### src/rtl/pong_input_ctrl.sv
// Pong input conditioning: bat moves, human detect, start/pause/reset.
// PONG_INPUT_ACCEL_EN enables hold-time acceleration of bat moves.
module pong_input_ctrl (
  input  logic       glb_clk,
  input  logic       reset_n,
  input  logic       vsync,
  input  logic       l_up,
  input  logic       l_dn,
  input  logic       r_up,
  input  logic       r_dn,
  input  logic       btn_start,
  output logic [8:0] lbat_move,
  output logic [8:0] rbat_move,
  output logic       lbat_human,
  output logic       rbat_human,
  output logic       pause,
  output logic       game_reset
);

  typedef enum logic [2:0] {
    S_IDLE,
    S_DEB1,
    S_DEB2,
    S_HELD,
    S_WAIT
  } start_t;

  localparam logic [9:0] IDLE_LAST = 10'd749;
  localparam logic [9:0] IDLE_MAX  = 10'd750;
  localparam logic [6:0] LONG_LAST = 7'd99;

  logic [4:0]      sync1;
  logic [4:0]      sync2;
  logic            vs_d;
  logic            tick;
  logic            start_btn;
  logic [1:0]      up;
  logic [1:0]      dn;
  logic [1:0]      press;
  logic [1:0]      human;
  logic [1:0]      human_nx;
  logic [1:0][9:0] idle_cnt;
  logic [1:0][3:0] mag;
  logic [1:0][8:0] delta;
  logic [1:0][8:0] move;
  start_t          st;
  start_t          st_nx;
  logic [6:0]      hold_frames;
  logic [6:0]      hf_nx;
  logic            toggle;
  logic            fire;
  logic            pause_nx;
`ifdef PONG_INPUT_ACCEL_EN
  logic [1:0][3:0] run;
  logic [1:0][3:0] run_nx;
  logic [1:0]      last_up;
  logic [1:0]      last_dn;
`endif

  assign tick       = vs_d & ~vsync;
  assign start_btn  = sync2[4];
  assign lbat_move  = move[0];
  assign rbat_move  = move[1];
  assign lbat_human = human[0];
  assign rbat_human = human[1];

  // index 0 = left bat, 1 = right bat
  always_comb begin
    for (int b = 0; b < 2; b++) begin
      up[b]    = sync2[2*b] & ~sync2[2*b+1];
      dn[b]    = sync2[2*b+1] & ~sync2[2*b];
      press[b] = sync2[2*b] | sync2[2*b+1];
`ifdef PONG_INPUT_ACCEL_EN
      if ((up[b] & last_up[b]) | (dn[b] & last_dn[b]))
        run_nx[b] = (run[b] == 4'hF) ? 4'hF : run[b] + 4'd1;
      else
        run_nx[b] = '0;
      mag[b] = run_nx[b][3] ? 4'd8 :
               run_nx[b][2] ? 4'd4 : 4'd2;
`else
      mag[b] = 4'd3;
`endif
      if (up[b])
        delta[b] = {5'd0, mag[b]};
      else if (dn[b])
        delta[b] = -{5'd0, mag[b]};
      else
        delta[b] = '0;
      if (press[b])
        human_nx[b] = 1'b1;
      else if (idle_cnt[b] == IDLE_LAST)
        human_nx[b] = 1'b0;
      else
        human_nx[b] = human[b];
    end
  end

  // hold_frames counts pressed frames since the first press
  always_comb begin
    st_nx  = st;
    hf_nx  = hold_frames;
    toggle = 1'b0;
    fire   = 1'b0;
    unique case (st)
      S_IDLE: begin
        if (start_btn) begin
          st_nx = S_DEB1;
          hf_nx = 7'd1;
        end
      end
      S_DEB1, S_DEB2: begin
        if (start_btn) begin
          st_nx = (st == S_DEB1) ? S_DEB2 : S_HELD;
          hf_nx = hold_frames + 7'd1;
        end else begin
          st_nx = S_IDLE;
          hf_nx = '0;
        end
      end
      S_HELD: begin
        if (!start_btn) begin
          toggle = 1'b1;
          st_nx  = S_IDLE;
          hf_nx  = '0;
        end else if (hold_frames == LONG_LAST) begin
          fire  = 1'b1;
          st_nx = S_WAIT;
          hf_nx = '0;
        end else begin
          hf_nx = hold_frames + 7'd1;
        end
      end
      S_WAIT: begin
        if (!start_btn) st_nx = S_IDLE;
      end
      default: begin
        st_nx = S_IDLE;
        hf_nx = '0;
      end
    endcase
    if (human_nx == 2'b00)
      pause_nx = 1'b0;
    else if (fire)
      pause_nx = 1'b0;
    else if (toggle)
      pause_nx = ~pause;
    else
      pause_nx = pause;
  end

  always_ff @(posedge glb_clk) begin
    if (!reset_n) begin
      sync1       <= '0;
      sync2       <= '0;
      vs_d        <= 1'b1;
      st          <= S_IDLE;
      hold_frames <= '0;
      pause       <= 1'b0;
      game_reset  <= 1'b0;
      human       <= '0;
      move        <= '0;
      idle_cnt    <= '0;
`ifdef PONG_INPUT_ACCEL_EN
      run         <= '0;
      last_up     <= '0;
      last_dn     <= '0;
`endif
    end else begin
      sync1      <= {btn_start, r_dn, r_up, l_dn, l_up};
      sync2      <= sync1;
      vs_d       <= vsync;
      game_reset <= 1'b0;
      if (tick) begin
        st          <= st_nx;
        hold_frames <= hf_nx;
        pause       <= pause_nx;
        game_reset  <= fire;
        human       <= human_nx;
        for (int b = 0; b < 2; b++) begin
          move[b] <= human_nx[b] ? delta[b] : '0;
          if (press[b])
            idle_cnt[b] <= '0;
          else if (idle_cnt[b] != IDLE_MAX)
            idle_cnt[b] <= idle_cnt[b] + 10'd1;
        end
`ifdef PONG_INPUT_ACCEL_EN
        run     <= run_nx;
        last_up <= up;
        last_dn <= dn;
`endif
      end
    end
  end

endmodule

### config.mk
export PLATFORM = ihp-sg13g2
export DESIGN_NAME = pong_input_ctrl
export DESIGN_NICKNAME = d
export VERILOG_FILES = /design/src/rtl/pong_input_ctrl.sv
export SDC_FILE = /design/constraint.sdc
export NUM_CORES = 1
export LEC_CHECK = 0
export ABC_AREA = 1
export ABC_CLOCK_PERIOD_IN_PS = 2200
export BUFFER_PORTS_ARGS = -buffer_cell sg13g2_buf_2
export CAP_MARGIN = 25
export CORE_ASPECT_RATIO = 1.75
export CORE_UTILIZATION = 50
export DETAILED_ROUTE_END_ITERATION = 8
export PLACE_DENSITY = 0.74
export SLEW_MARGIN = 20
export SYNTH_ARGS = -nofsm -noshare
export SYNTH_HDL_FRONTEND = slang
export SYNTH_SLANG_ARGS = --single-unit
### constraint.sdc
create_clock -name glb_clk -period 2.2 [get_ports glb_clk]
set_input_delay 0 -clock glb_clk [delete_from_list [all_inputs] [get_ports glb_clk]]
set_output_delay 0 -clock glb_clk [all_outputs]
set_load 0.005 [all_outputs]
==> results.json <==
{
  "multi_input_area_sq_um": 1751,
  "cts_buffer_depth": 2,
  "netlist_area_sq_um": 4670,
  "hold_viol_final": 0,
  "powerDensity_nw_per_um2": 322.7,
  "drtPass1Iterations": 4,
  "yosys.cell_types.count": 23,
  "rsz0062_at_grt": "false",
  "grt_max_degree": 9,
  "drc": 0,
  "end_kind": "flip-flop",
  "die_area_sq_um": 17600,
  "grt_usage_pct": 6.563,
  "required_ps": 2300,
  "grt_pass1_vias": 2115,
  "rows": 33,
  "hpwlAfterDp_microns": 6048,
  "fillers": 507,
  "hp-class": "reg -> reg",
  "ys_top_cells_by_area": "dfrbpq_1 53%, nand2_1 8.7%, nor3_1 5.8%",
  "mostFrequentLayoutCells": "56 x nand2_1, 53 x inv_1, 51 x dfrbpq_1, 51 x tiehi, 35 x nor2_1",
  "synth_top_cell_by_area": "dfrbpq_1",
  "start_util_pct": 51.66,
  "cpMaxStageDelayCell": "dlygate4sd3_1",
  "yosys_warnings": 1,
  "vdd_drop_max_mv": 4.162,
  "wirelength_microns": 7565,
  "final_area_sq_um": 5510,
  "drive_gt1_share_pct": 13.25,
  "grt_pass1_wl_microns": 13000,
  "ys.flop_type": "dfrbpq_1",
  "cp-endpoint": "idle_cnt[6]",
  "ys_seq_area_share_pct": 53.50,
  "dpl_cell_area_sq_um": 5238,
  "routedWlPerCell_microns": 18.23,
  "antenna_found_initial": 0,
  "final_common_cell": "nand2_1",
  "setup_viol": 0,
  "dr.first_iter.drc_count": 110,
  "cts_made_buffers": 9,
  "clkSinkCount": 51,
  "cts-root-buf": "buf_4",
  "io_pins": 30,
  "r2r_setup_slack_ps": 880,
  "dieWidth_microns": 108.1,
  "regArea_sq_um": 2498,
  "slew_headroom_pct": 88.12,
  "final_max_slew_viol_count": 0,
  "clock_latency_ps": 230,
  "synth_top_cell_area_share_pct": 53.50,
  "reg2reg_to": "idle_cnt[6]",
  "ant_nets": 0,
  "gp_congestion": 0.4759,
  "reg2reg_from": "vs_d",
  "cp-start-kind": "input pin",
  "taps": 0,
  "synth-seq-cells": 51,
  "tightest_slew_ps": 297.9,
  "vias": 2061,
  "finalSetupTns_ps": 0,
  "period_needed_ps": 1360,
  "gr-total-overflow": 0,
  "diodes": 0,
  "critPathKind": "in -> reg",
  "avgSynthCellArea_sq_um": 14.46,
  "max-cap-violations": 0,
  "syn_inst": 323,
  "cts.htree.levels": 3,
  "ff2ff_path_depth": 8,
  "port_buffers": 29,
  "die_h_microns": 162.9,
  "fin_util_pct": 60.95,
  "slowest_delay_ps": 360,
  "arrival_ps": 1460,
  "drv_fanout": 0,
  "path_max_fanout": 7,
  "core-area_sq_um": 9041,
  "leakagePower_nw": 237.2,
  "status": "finished clean",
  "setup.worst_path.start": "vsync",
  "fin_skew_ps": 5.616,
  "areaGrowthSynthToFinish_pct": 17.99,
  "vias_per_cell": 4.966,
  "crit_chain": "dlygate4sd3_1 > buf_2 > inv_2 > nand2_2 > buf_1 > inv_2 > nand2_2 > buf_1 > nor3_1 > nor2_1 > nor3_1",
  "cts_tree": "done",
  "fin_nets": 420,
  "max_freq_ghz": 0.7352,
  "post-route-period-util_pct": 61.82,
  "path_clk_slew_ps": 50
}
-- synth_stat cells, types with 5 or more instances --
library cell	n
a21oi_1	24
buf_1	17
nor3_1	30
inv_1	48
nand3_1	10
nor2_1	35
dfrbpq_1	51
o21ai_1	12
nor3_2	5
nand2_1	56
nor2b_1	7
nand2b_1	5
-- logic make-up (layout without fill, tap and decap cells) --
kind of cell | after synthesis | in the layout | share of synthesized area (%)
buffers and inverters | 69 | 111 | 8.858
flip-flops | 51 | 51 | 53.50
AND/OR/NAND/NOR | 161 | 161 | 29.02
AO/OA/AOI/OAI | 41 | 41 | 8.469
other | 1 | 51 | 0.1554
-- report_power, final --
part           switching (mW)  internal [mW]  total [mW]
sequential             0.0141           1.29        1.30
clock                   0.200          0.158       0.358
combinational          0.0770         0.0435       0.121
total                   0.291           1.49        1.78
-- metal layers --
layer   vias to the layer above  wire length (microns)  global-route usage, %
Metal1                     1184                      -                      -
Metal2                      840                   5136                  21.30
Metal3                       37                   2254                  7.184
Metal4                        0                    175                      0
Metal5                        -                      0                      0
-- stage by stage --
stage	worst slack [ps]	total power [mW]	cells	hold WS, ps
6_report	839.9	1.778	415	255.6
5_1_grt	722.5	1.845	415	271.4
4_1_cts	852.8	1.790	415	257.0
3_5_place_dp	891.1	1.429	394	150.2
3_3_place_gp	960.7	1.426	394	147.6
2_1_floorplan	1201	1.393	373	83.13
-- layout make-up --
cell class / count / share of cell area, %
multi-input combinational: 202 / 31.77
timing repair buffer: 45 / 8.034
clock buffer: 9 / 2.371
sequential: 51 / 45.34
clock inverter: 5 / 0.4939
tie: 51 / 6.717
inverter: 52 / 5.268
-- worst max-delay path, delay by kind of cell --
kind	cells	cell delay, ps
AND/OR/NAND/NOR	5	600
buffers and inverters	6	850
-- worst min path at each step --
stage | start | end | slack, ps | depth (start not counted)
floorplan | l_up | sync1[0] | 80 | 2
global placement | l_up | sync1[0] | 150 | 3
detailed placement | btn_start | sync1[4] | 150 | 3
CTS | sync1[4] | sync2[4] | 260 | 2
global route | sync1[4] | sync2[4] | 270 | 2
finish | sync1[4] | sync2[4] | 260 | 2
-- flip-flops by register name (all words and copies together), names as in the netlist --
signal	count
st	3
sync1	5
vs_d	1
idle_cnt	20
pause	1
game_reset	1
hold_frames	7
lbat_move	3
human	2
rbat_move	3
sync2	5
-- timing repair --
item	4_1_cts	5_1_grt
hold endpoints to repair	8	0
setup buffers	0	0
hold buffers	7	0
setup endpoints to repair	0	0
resized for setup	0	0
Note: power is estimated with default switching activity, not from simulation.
